[config.mk]
export PLATFORM = ihp-sg13g2
export DESIGN_NAME = hazard_ctrl
export DESIGN_NICKNAME = d
export VERILOG_FILES = /design/src/rtl/mips_hazard_pkg.sv /design/src/rtl/md_busy_timer.sv /design/src/rtl/hazard_ctrl.sv
export SDC_FILE = /design/constraint.sdc
export NUM_CORES = 1
export LEC_CHECK = 0
export BUFFER_PORTS_ARGS = -buffer_cell sg13g2_buf_2
export CORE_UTILIZATION = 60
export DETAILED_ROUTE_END_ITERATION = 8
export PLACE_DENSITY = 0.88
export SLEW_MARGIN = 40
export SYNTH_ARGS = -nofsm -noshare
export SYNTH_HDL_FRONTEND = slang
export SYNTH_SLANG_ARGS = --single-unit
[constraint.sdc]
create_clock -name clk -period 2.4 [get_ports clk]
set_clock_uncertainty 0.1 [all_clocks]
set_input_delay 0.36 -clock clk [delete_from_list [all_inputs] [get_ports clk]]
set_output_delay 0.36 -clock clk [all_outputs]
set_load 0.05 [all_outputs]
[src/rtl/mips_hazard_pkg.sv]
// rtl/mips_hazard_pkg.sv - shared forwarding encodings and Tuse/Tnew constants
package mips_hazard_pkg;

    typedef enum logic [1:0] {
        FWD_RF = 2'd0,
        FWD_E  = 2'd1,
        FWD_M  = 2'd2
    } fwd_sel_e;

    localparam int TUSE_D    = 0;
    localparam int TUSE_E    = 1;
    localparam int TUSE_M    = 2;

    localparam int TNEW_LINK = 0;
    localparam int TNEW_ALU  = 1;
    localparam int TNEW_LOAD = 2;

    // Width needed to hold a latency count of 0..max_val.
    function automatic int lat_width(input int a, input int b);
        int m;
        m = (a > b) ? a : b;
        return (m < 1) ? 1 : $clog2(m + 1);
    endfunction

endpackage

[src/rtl/md_busy_timer.sv]
// rtl/md_busy_timer.sv - multiply/divide unit busy countdown
module md_busy_timer
    import mips_hazard_pkg::*;
#(
    parameter int MULT_LAT = 5,
    parameter int DIV_LAT  = 10
) (
    input  logic clk,
    input  logic reset,
    input  logic start,
    input  logic div,
    output logic busy
);

    localparam int BW = lat_width(MULT_LAT, DIV_LAT);

    logic [BW-1:0] busy_cnt;

    // Load the latency when an MD op leaves E, otherwise count down to zero.
    always_ff @(posedge clk or posedge reset) begin
        if (reset) begin
            busy_cnt <= '0;
        end else if (start) begin
            busy_cnt <= div ? BW'(DIV_LAT) : BW'(MULT_LAT);
        end else if (busy_cnt != '0) begin
            busy_cnt <= busy_cnt - 1'b1;
        end
    end

    assign busy = (busy_cnt != '0);

endmodule

[src/rtl/hazard_ctrl.sv]
// rtl/hazard_ctrl.sv - Tuse/Tnew stall, forwarding and MD interlock for the D stage
module hazard_ctrl
    import mips_hazard_pkg::*;
#(
    parameter int REG_AW   = 5,
    parameter int T_W      = 2,
    parameter int MULT_LAT = 5,
    parameter int DIV_LAT  = 10,
    parameter int CNT_W    = 32
) (
    input  logic              clk,
    input  logic              reset,
    input  logic [REG_AW-1:0] rs_d,
    input  logic [REG_AW-1:0] rt_d,
    input  logic              use_rs_d,
    input  logic              use_rt_d,
    input  logic [T_W-1:0]    tuse_rs_d,
    input  logic [T_W-1:0]    tuse_rt_d,
    input  logic [REG_AW-1:0] dst_d,
    input  logic [T_W-1:0]    tnew_d,
    input  logic              md_use_d,
    input  logic              md_start_d,
    input  logic              md_div_d,
    output logic              stall,
    output logic [1:0]        fwd_rs_sel_d,
    output logic [1:0]        fwd_rt_sel_d,
    output logic              md_busy,
    output logic [2:0]        stall_cause,
    output logic [CNT_W-1:0]  stall_cnt
);

    // Shadow copy of the instructions sitting in E and M.
    logic [REG_AW-1:0] dst_e;
    logic [T_W-1:0]    tnew_e;
    logic              start_e;
    logic              div_e;
    logic [REG_AW-1:0] dst_m;
    logic [T_W-1:0]    tnew_m;

    logic hz_rs;
    logic hz_rt;
    logic hz_md;

    // Returns {hazard, fwd_sel} for one source operand. An E match shadows M
    // because E holds the younger writer; W is covered by the RF bypass.
    function automatic logic [2:0] src_check(
        input logic [REG_AW-1:0] src,
        input logic              use_src,
        input logic [T_W-1:0]    tuse,
        input logic [REG_AW-1:0] d_e,
        input logic [T_W-1:0]    t_e,
        input logic [REG_AW-1:0] d_m,
        input logic [T_W-1:0]    t_m
    );
        logic     hit_e;
        logic     hit_m;
        logic     hz;
        fwd_sel_e sel;
        hit_e = use_src && (src != '0) && (src == d_e);
        hit_m = use_src && (src != '0) && (src == d_m);
        hz    = (hit_e && (tuse < t_e)) || (hit_m && (tuse < t_m));
        if (hit_e) begin
            sel = (t_e == '0) ? FWD_E : FWD_RF;
        end else if (hit_m && (t_m == '0)) begin
            sel = FWD_M;
        end else begin
            sel = FWD_RF;
        end
        return {hz, sel};
    endfunction

    // Per-operand data hazards and forwarding selects.
    always_comb begin
        {hz_rs, fwd_rs_sel_d} = src_check(rs_d, use_rs_d, tuse_rs_d,
                                          dst_e, tnew_e, dst_m, tnew_m);
        {hz_rt, fwd_rt_sel_d} = src_check(rt_d, use_rt_d, tuse_rt_d,
                                          dst_e, tnew_e, dst_m, tnew_m);
    end

    // An MD instruction in D waits while the unit counts down or an op is in E.
    assign hz_md       = md_use_d && (md_busy || start_e);
    assign stall       = hz_rs | hz_rt | hz_md;
    assign stall_cause = {hz_md, hz_rt, hz_rs};

    // E/M shadow slots advance every cycle; a stall injects a bubble into E.
    always_ff @(posedge clk or posedge reset) begin
        if (reset) begin
            dst_e   <= '0;
            tnew_e  <= '0;
            start_e <= 1'b0;
            div_e   <= 1'b0;
            dst_m   <= '0;
            tnew_m  <= '0;
        end else begin
            if (stall) begin
                dst_e   <= '0;
                tnew_e  <= '0;
                start_e <= 1'b0;
                div_e   <= 1'b0;
            end else begin
                dst_e   <= dst_d;
                tnew_e  <= tnew_d;
                start_e <= md_start_d;
                div_e   <= md_div_d;
            end
            dst_m  <= dst_e;
            tnew_m <= (tnew_e == '0) ? '0 : tnew_e - 1'b1;
        end
    end

    // Saturating count of cycles spent stalled.
    always_ff @(posedge clk or posedge reset) begin
        if (reset) begin
            stall_cnt <= '0;
        end else if (stall && (stall_cnt != {CNT_W{1'b1}})) begin
            stall_cnt <= stall_cnt + 1'b1;
        end
    end

    md_busy_timer #(
        .MULT_LAT (MULT_LAT),
        .DIV_LAT  (DIV_LAT)
    ) u_md_busy_timer (
        .clk   (clk),
        .reset (reset),
        .start (start_e),
        .div   (div_e),
        .busy  (md_busy)
    );

endmodule
==> metrics, run 1 <==
Routed Antenna Nets=0; Port-buffer cells=68; Synthesized Nets=334; P per Cell Area=393 nW/µm²; fmax=503 MHz; Cell Area, Synth=5380 µm²; # Taps=0; slowest stage delay, CP=0.25 ns; outcome=finished, final reports clean; synthesis-to-finish area growth=13.2%; min-delay worst type=flip-flop to flip-flop; Int Power=1.72 mW; total gr overflow=0; synth top area cells=dfrbpq_1 (47%), xor2_1 (8.1%), a221oi_1 (5.1%); Die Y=130 µm; Clock Latency Late Sink=0.23 ns; # setup viols final=0; Final period util=82.8%; Setup Crit Path Kind=input pin to primary output; fillcell total=410; share of power burned in registers=62.7%; crit path cell chain=buf_2 -> nor4_1 -> nor2b_1 -> nor4_1 -> a22oi_1 -> and2_1 -> inv_1 -> buf_2; Lkg Pwr=183 nW; post-synthesis simple-gate area fraction=20.6%; Reg clk slew, reported paths=0.05 ns; Reg area=2550 µm²; drt first pass iters=4; # resized after CTS=0; Layout Nets=418; WP data required=1.94 ns; share of the synthesized area in the top cell type=47.4%; DP Wirelength=8140 µm; post-synthesis sequential area ratio=47.4%; RePlAce Congestion=0.530; Gate power share=23.8%; share of cells above drive strength 1=20.2%; xor-xnor portion of the synthesized cell area=11.9%; flops & latches, synth=52; HP Start=dst_e[1]$_DFF_PP0_; Die Footprint=16800 µm²; Total Routing Usage GR=8.35%; max-slew violation count=0; Tightest Pin Transition=0.401 ns; Multi-input gate area=2490 µm²; switching share of power=27.9%; sw power=0.668 mW; FP Rows=24; Core ar.=8530 µm²; RR Startpoint=stall_cnt[9]$_DFFE_PP0P_; Final TNS setup=0 ns; syn_area_per_cell=17.6 µm²; Initial Util=63.0%; crit path launch type=input pin; multiplexer share of the synthesized area=2.36%; Ys Warns=1; post-synth cell types=30; commonest non-fill, non-tap cell in the layout=buf_2; Post-CTS Hold Fix Bufs=0; # Max-Cap Violations=0; io pins=69; CTS buffer count=9; Post-synth top flop=dfrbpq_1; VDD IR-drop max=4420 µV; main combinational cell family by area after synthesis=simple AND/OR/NAND/NOR gates; H-tree Lvls=3; CP endpoint kind=primary output; leading area contributor after synthesis=dfrbpq_1; relative slew slack=84.0%; deepest clock path buffer count=2; post-place setup slack=0.350 ns; number of max-fanout violations in the final report=0; Post-Synthesis Cells=306; routed vias/inst=6.57; global-route wire length before repair=16400 µm; final hold vios=0; commonest non-fill, non-tap cells in the layout=buf_2 (68), dfrbpq_1 (52), xor2_1 (30), buf_1 (27); Clk Tree Root Cell=buf_4; Clock Sinks=52; initial antenna violation count=0; number of global-route vias before repair=2518; number of antenna repair diodes=0; CP max stage cell=a22oi_1; Max FO, Critical Path=7; PnR worst setup slack=0.413 ns; Critical path origin=rs_d[2]; DR DRC count=0; via count=2577; CTS tree=done; Die W=130 µm; Routed WL=10200 µm; Initial DRC Count=230; post-DR wirelength/cell=26.0 µm; postcts setup bufs=0; Tmin final=1.99 ns; largest net degree at the start of global routing=9; Compound-Gate Fraction of Synth Area=11.5%; RSZ-0062 raised after global routing=false; power share of the clock group=13.5%; Worst Path Arrival=1.53 ns
critical path, delay by kind of cell:
| family | cells | cell delay [ns] |
|---|---|---|
| AO/OA/AOI/OAI | 1 | 0.25 |
| buffers and inverters | 3 | 0.28 |
| AND/OR/NAND/NOR | 4 | 0.64 |
through the flow:
step	cells	power, mW	utilization [%]	instance area, µm²	hold WS [ns]
floorplan	306	1.91	-	5380	0.119
global placement	379	2.06	69.6	5940	0.134
detailed placement	379	2.08	69.6	5940	0.136
CTS	392	2.40	71.3	6090	0.149
global route	392	2.49	71.3	6090	0.149
finish	392	2.39	71.3	6090	0.148
cells by family (layout without fill, tap and decap cells):
group,after synthesis,in the layout
AO/OA/AOI/OAI,54,54
XOR/XNOR,44,44
buffers and inverters,37,123
flip-flops,52,52
multiplexers,7,7
AND/OR/NAND/NOR,112,112
sequential cells by signal, indices dropped and copies added (netlist names):
register and flops:
stall_cnt 32, dst_e 5, dst_m 5, u_md_busy_timer.busy_cnt 4, tnew_e 2, tnew_m 2
div_e 1, start_e 1
routing by layer:
metal	wire length, µm	global-route usage (%)
Metal5	7	0
Metal4	499	0.0830
Metal3	4130	11.2
Metal2	5540	23.8
layout make-up:
type	count	area share, %
multi-input combinational	217	41.0
sequential	52	41.8
clock buffer	9	2.15
timing repair buffer	95	13.3
clock inverter	4	0.358
inverter	15	1.34
cell usage after synthesis (5+ instances only):
master,number
a21oi_1,14
nand4_1,16
dfrbpq_1,52
a21o_1,6
xor2_1,30
and3_1,5
and2_1,14
nor4_1,8
nor2b_1,6
inv_1,15
mux2_1,7
buf_1,10
xnor2_1,14
nor2_1,9
nand2b_1,5
o21ai_1,12
buf_2,5
nand2_1,19
a221oi_1,19
and4_1,9
nand3_1,11
worst paths after layout:
check / cells after the start / slack [ns] / endpoint
min in group asynchronous: 2 / 0.36 / stall_cnt[26]$_DFFE_PP0P_
min: 0 / 0.15 / dst_m[1]$_DFF_PP0_
max reg2reg: 7 / 0.49 / stall_cnt[7]$_DFFE_PP0P_
max: 8 / 0.41 / stall
min reg2reg: 0 / 0.15 / dst_m[1]$_DFF_PP0_
max in group asynchronous: 4 / 1.31 / stall_cnt[0]$_DFFE_PP0P_
power by group through the flow:
| stage | registers [mW] | logic (mW) | clock network, mW |
|---|---|---|---|
| floorplan | 1.64 | 0.263 | 0 |
| global placement | 1.51 | 0.555 | 0 |
| detailed placement | 1.52 | 0.569 | 0 |
| CTS | 1.50 | 0.572 | 0.332 |
| global route | 1.52 | 0.613 | 0.362 |
| finish | 1.50 | 0.569 | 0.324 |
(Power assumes the default switching activity.)
==> inputs of run 2 (changes only) <==
- CORE_UTILIZATION: 60 -> 55
- PLACE_DENSITY: 0.88 -> 0.81
- clock period: 2.4 -> 1.95 ns (I/O delays scaled with it)
==> run 2 against run 1 <==
Compared with the run above:
- worst setup slack got worse by 0.27 ns
- sequential power rose by 23%
- routed wire length fell by 2.9%
- clock-buffer cell count did not move
- first-iteration DRC count fell by 29%
- critical path type is now flip-flop to primary output
==> metrics, run 2 (synthesized netlist as in run 1, its figures left out) <==
critical path's top delay family=simple AND/OR/NAND/NOR gates; CP max stage cell=dfrbpq_1; crit path launch type=flip-flop; Die Y=134 µm (+3.2%); Core ar.=9300 µm² (+8.9%); Final period util=92.5%; Initial DRC Count=164 (-29%); P per Cell Area=476 nW/µm² (+21%); routed vias/inst=6.19 (-5.8%); worst hold slack=0.110 ns (-0.0387 ns); outcome=finished, final reports clean; crit path cell chain=xnor2_1 -> nand4_1 -> nor4_2 -> a221oi_1 -> buf_2 -> and2_1 -> inv_1 -> buf_4; Clock Latency Late Sink=0.23 ns (about the same); Reg area=2550 µm² (unchanged); max-slew violation count=0 (unchanged); Port-buffer cells=68 (unchanged); drt first pass iters=4 (unchanged); share of cells above drive strength 1=20.2% (+0.044 points); CP endpoint kind=primary output; Setup Crit Path Kind=flip-flop to primary output; Final Core Density=66.7% (-4.7 points); register with the most flip-flops=stall_cnt; commonest non-fill, non-tap cells in the layout=buf_2 (70), dfrbpq_1 (52), buf_1 (38), xor2_1 (30); via count=2514 (-2.4%); Tot Pwr=2.95 mW (+23%); DP Wirelength=7840 µm (-3.7%); Clock Sinks=52 (unchanged); Routed Antenna Nets=0 (unchanged); global-route wire length before repair=16100 µm (-1.8%); relative slew slack=89.5% (+5.5 points); number of antenna repair diodes=0 (unchanged); io pins=69 (unchanged); Max FO, Critical Path=8 (+1); fillcell total=460 (+12%); Initial Util=57.9% (-5.2 points); RePlAce Congestion=0.514 (-3.1%); Lkg Pwr=226 nW (+24%); Tmin final=1.80 ns; Total Routing Usage GR=7.75% (-0.60 points); post-DR wirelength/cell=24.4 µm (-6.2%); deepest clock path buffer count=2 (unchanged); Reg clk slew, reported paths=0.05 ns (about the same); Routed WL=9890 µm (-2.9%); Clk Tree Root Cell=buf_4; number of max-fanout violations in the final report=0 (unchanged); largest registers=stall_cnt (32), dst_e (5), dst_m (5); commonest non-fill, non-tap cell in the layout=buf_2; # setup viols final=0 (unchanged); Worst Path Arrival=1.41 ns (-0.12 ns); VDD IR-drop max=3620 µV (-18%); # Max-Cap Violations=0 (unchanged); WP buf/inv=3 (unchanged); synthesis-to-finish area growth=15.3%; fmax=554 MHz; number of global-route vias before repair=2577 (+2.3%); CTS buffer count=9 (unchanged); min-delay worst type=input pin to flip-flop; # Taps=0 (unchanged); CTS tree=done; PnR worst setup slack=0.146 ns (-0.267 ns); H-tree Lvls=3 (unchanged); Die W=134 µm (+3.2%); post-place setup slack=0.0802 ns (-0.270 ns); Layout Nets=432 (+3.3%); Tightest Pin Transition=0.263 ns (-0.137 ns); final hold vios=0 (unchanged); DR DRC count=0 (unchanged); max reg flops=32 (unchanged); Die Footprint=17900 µm² (+6.6%); WP data required=1.56 ns (-0.38 ns); initial antenna violation count=0 (unchanged); Multi-input gate area=2490 µm² (unchanged); slowest stage delay, CP=0.21 ns (-0.04 ns); FP Rows=25 (+4.2%); largest net degree at the start of global routing=9 (unchanged); total gr overflow=0 (unchanged)
==> run 2: cell types whose count changed in the layout (fill, tap and decap cells not counted) <==
cell   delta
buf_4     +1
buf_2     +2
buf_1    +11
==> run 2: per-stage QoR <==
stage                     setup TNS, ns  std cells  cell area (µm²)
after global placement                0        389             6010
after CTS                             0        402             6170
after floorplan                       0        306             5380
after global routing            -0.0177        406             6200
final                                 0        406             6200
after detailed placement              0        389             6010
==> run 2: where the power goes <==
group,internal [mW],switching (mW)
sequential,1.69,0.146
clock,0.177,0.226
combinational,0.261,0.447
total,2.13,0.818
==> run 2: layout make-up <==
class	count	share of cell area (%)
clock buffer	9	2.11
multi-input combinational	217	40.2
sequential	52	41.1
inverter	15	1.32
timing repair buffer	109	14.9
clock inverter	4	0.351
==> run 2: path summary, 6_finish.rpt <==
path                            depth (start not counted)                                       to  slack (ns)                     start
max in group asynchronous                               4                       dst_m[1]$_DFF_PP0_        0.96                     reset
worst min register to register                          0                       dst_m[0]$_DFF_PP0_        0.14        dst_e[0]$_DFF_PP0_
worst max-delay path                                    8                                    stall        0.15        dst_e[1]$_DFF_PP0_
min in group asynchronous                               2  u_md_busy_timer.busy_cnt[1]$_DFFE_PP0P_        0.28                     reset
worst max register to register                          7                 stall_cnt[2]$_DFFE_PP0P_        0.21  stall_cnt[9]$_DFFE_PP0P_
worst min-delay path                                    2                       dst_e[3]$_DFF_PP0_        0.11                  dst_d[3]
==> run 2: layer usage <==
| metal | global-route usage [%] | vias up | wire length [µm] |
|---|---|---|---|
| Metal1 | - | 1345 | - |
| Metal3 | 12.0 | 47 | 4330 |
| Metal4 | 0 | 0 | 235 |
| Metal5 | 0 | - | 0 |
| Metal2 | 19.9 | 1122 | 5330 |
==> run 2: repair_timing <==
action                                  4_1_cts  5_1_grt
hold buffers                                  0        0
setup buffers                                 0        4
endpoints found under the setup margin        0        1
gates resized for setup                       0        1
==> inputs of run 3 (changes only) <==
- CELL_PAD_IN_SITES_DETAIL_PLACEMENT: not set -> 1
- CELL_PAD_IN_SITES_GLOBAL_PLACEMENT: not set -> 1
- CORE_UTILIZATION: 55 -> 44
- PLACE_DENSITY: 0.81 -> not set
- PLACE_DENSITY_LB_ADDON: not set -> 0.1
==> run 3 against run 2 <==
Compared with the run above:
- combinational power is 0.8% higher
- non-clock buffer count is 1 higher
- first-iteration DRC count is 20% lower
- sequential power hardly changed
- via count is 0.95% higher
- largest cell class unchanged
==> metrics, run 3 (synthesized netlist as in run 1, its figures left out) <==
outcome=finished, final reports clean; Hold Path Cell Cnt=2 (unchanged); DP Wirelength=8870 µm (+13%); Clk Tree Root Cell=buf_4; CP max stage cell=dfrbpq_1; commonest non-fill, non-tap cell in the layout=buf_2; Reg clk slew, reported paths=0.05 ns (about the same); Lkg Pwr=328 nW (+45%); RR Startpoint=dst_e[1]$_DFF_PP0_; Setup Crit Path Kind=flip-flop to primary output; flop2flop setup slack=0.18 ns (-0.03 ns); P per Cell Area=476 nW/µm² (about the same); Hold Path End=dst_e[2]$_DFF_PP0_; VDD IR-drop max=7660 µV (+110%); number of global-route vias before repair=2681 (+4.0%); drt first pass iters=4 (unchanged); Routed Antenna Nets=0 (unchanged); worst hold slack=0.102 ns (-0.00800 ns); Max FO, Critical Path=3 (-5); R2R depth=10 (+3); Routed WL=11100 µm (+12%); Tightest Pin Transition=0.366 ns (+0.103 ns); deepest clock path buffer count=2 (unchanged); Layout Nets=433 (+0.23%); io pins=69 (unchanged); Die Footprint=21200 µm² (+18%); via count=2538 (+0.95%); final hold vios=0 (unchanged); WP data required=1.56 ns (about the same); share of cells above drive strength 1=21.6% (+1.4 points); min-delay worst type=input pin to flip-flop; fmax=561 MHz (+1.1%); Die W=146 µm (+8.7%); Initial Util=46.2% (-12 points); number of max-fanout violations in the final report=0 (unchanged); Worst Path Arrival=1.39 ns (-0.02 ns); Port-buffer cells=68 (unchanged); # setup viols final=0 (unchanged); routed vias/inst=6.24 (+0.71%); CP endpoint kind=primary output; Die Y=146 µm (+8.7%); CTS tree=done; HP Start=dst_d[2]; RePlAce Congestion=0.491 (-4.5%); Core ar.=11600 µm² (+25%); crit path cell chain=xnor2_1 -> nand4_1 -> nor4_2 -> a221oi_1 -> buf_2 -> and2_1 -> inv_1 -> buf_4; max reg flops=32 (unchanged); Layout Cells excl Fill=407 (+0.25%); Total Routing Usage GR=7.27% (-0.47 points); Initial DRC Count=132 (-20%); crit path launch type=flip-flop; H-tree Lvls=3 (unchanged); Placed Cells=389 (unchanged); relative slew slack=85.4% (-4.1 points); slowest stage delay, CP=0.22 ns (about the same); DR DRC count=0 (unchanged); synthesis-to-finish area growth=16.2%; largest net degree at the start of global routing=9 (unchanged); Final period util=91.5% (-1.0 points); register with the most flip-flops=stall_cnt; total gr overflow=0 (unchanged); commonest non-fill, non-tap cells in the layout=buf_2 (73), dfrbpq_1 (52), buf_1 (34), xor2_1 (30); post-DR wirelength/cell=27.2 µm (+12%); Clock Sinks=52 (unchanged); # Taps=0 (unchanged); max-slew violation count=0 (unchanged); Worst R2R End=stall_cnt[26]$_DFFE_PP0P_; global-route wire length before repair=17700 µm (+9.9%); FP Rows=28 (+12%); Clock Latency Late Sink=0.24 ns (about the same); CTS buffer count=9 (unchanged); # Max-Cap Violations=0 (unchanged); largest registers=stall_cnt (32), dst_e (5), dst_m (5); number of antenna repair diodes=0 (unchanged); fillcell total=793 (+72%); initial antenna violation count=0 (unchanged); Tmin final=1.78 ns (-0.0202 ns)
[run 3: changes by cell type in the layout (fill, tap and decap cells not counted)]
cell,change
buf_2,+3
nor4_1,-1
buf_4,+1
nor4_2,+1
buf_1,-4
buf_8,+1
[run 3: power breakdown]
group | switching, mW | internal (mW) | total (mW)
combinational | 0.448 | 0.266 | 0.714
clock | 0.240 | 0.177 | 0.417
sequential | 0.147 | 1.69 | 1.84
[run 3: what timing repair did]
action,4_1_cts,5_1_grt
hold buffers,0,0
gates resized for setup,0,4
setup buffers,0,5
endpoints found under the setup margin,0,2
[run 3: critical path: cells and delay by family (launching register included)]
| family | cells | cell delay (ns) |
|---|---|---|
| AND/OR/NAND/NOR | 3 | 0.43 |
| XOR/XNOR | 1 | 0.12 |
| buffers and inverters | 3 | 0.26 |
| AO/OA/AOI/OAI | 1 | 0.13 |
| flip-flops | 1 | 0.22 |
[run 3: layout make-up]
cell class	instances	area (µm²)	area share (%)
sequential	52	2550	40.8
inverter	15	81.6	1.31
timing repair buffer	110	962	15.4
clock inverter	4	21.8	0.348
clock buffer	9	131	2.09
multi-input combinational	217	2510	40.1
[run 3: how the worst max path moves through the flow]
stage | from | to | slack [ns] | depth (start not counted)
finish | dst_e[1]$_DFF_PP0_ | stall | 0.17 | 8
global route | dst_e[1]$_DFF_PP0_ | stall_cnt[10]$_DFFE_PP0P_ | -0.02 | 9
CTS | dst_e[1]$_DFF_PP0_ | stall | 0.02 | 8
detailed placement | rt_d[1] | stall_cnt[10]$_DFFE_PP0P_ | 0.05 | 9
global placement | rt_d[1] | stall_cnt[22]$_DFFE_PP0P_ | 0.15 | 10
floorplan | rt_d[4] | fwd_rt_sel_d[1] | 0.17 | 5
[run 3: stage by stage]
step | setup TNS [ns] | power (mW) | instance area, µm² | utilization, % | worst slack (ns)
final | 0 | 2.97 | 6250 | 53.7 | 0.166
after global routing | -0.0245 | 3.11 | 6250 | 53.7 | -0.0155
after CTS | 0 | 2.99 | 6190 | 53.2 | 0.0246
after detailed placement | 0 | 2.57 | 6040 | 51.9 | 0.0495
after global placement | 0 | 2.56 | 6040 | 51.9 | 0.152
after floorplan | 0 | 2.35 | 5380 | - | 0.171
[run 3: per-layer routing]
layer   track usage, %  vias to the layer above  wire length (µm)
Metal1               -                     1339                 -
Metal2            20.2                     1181              6500
Metal3            10.2                       18              4470
Metal4               0                        0               115
Metal5               0                        -                 0
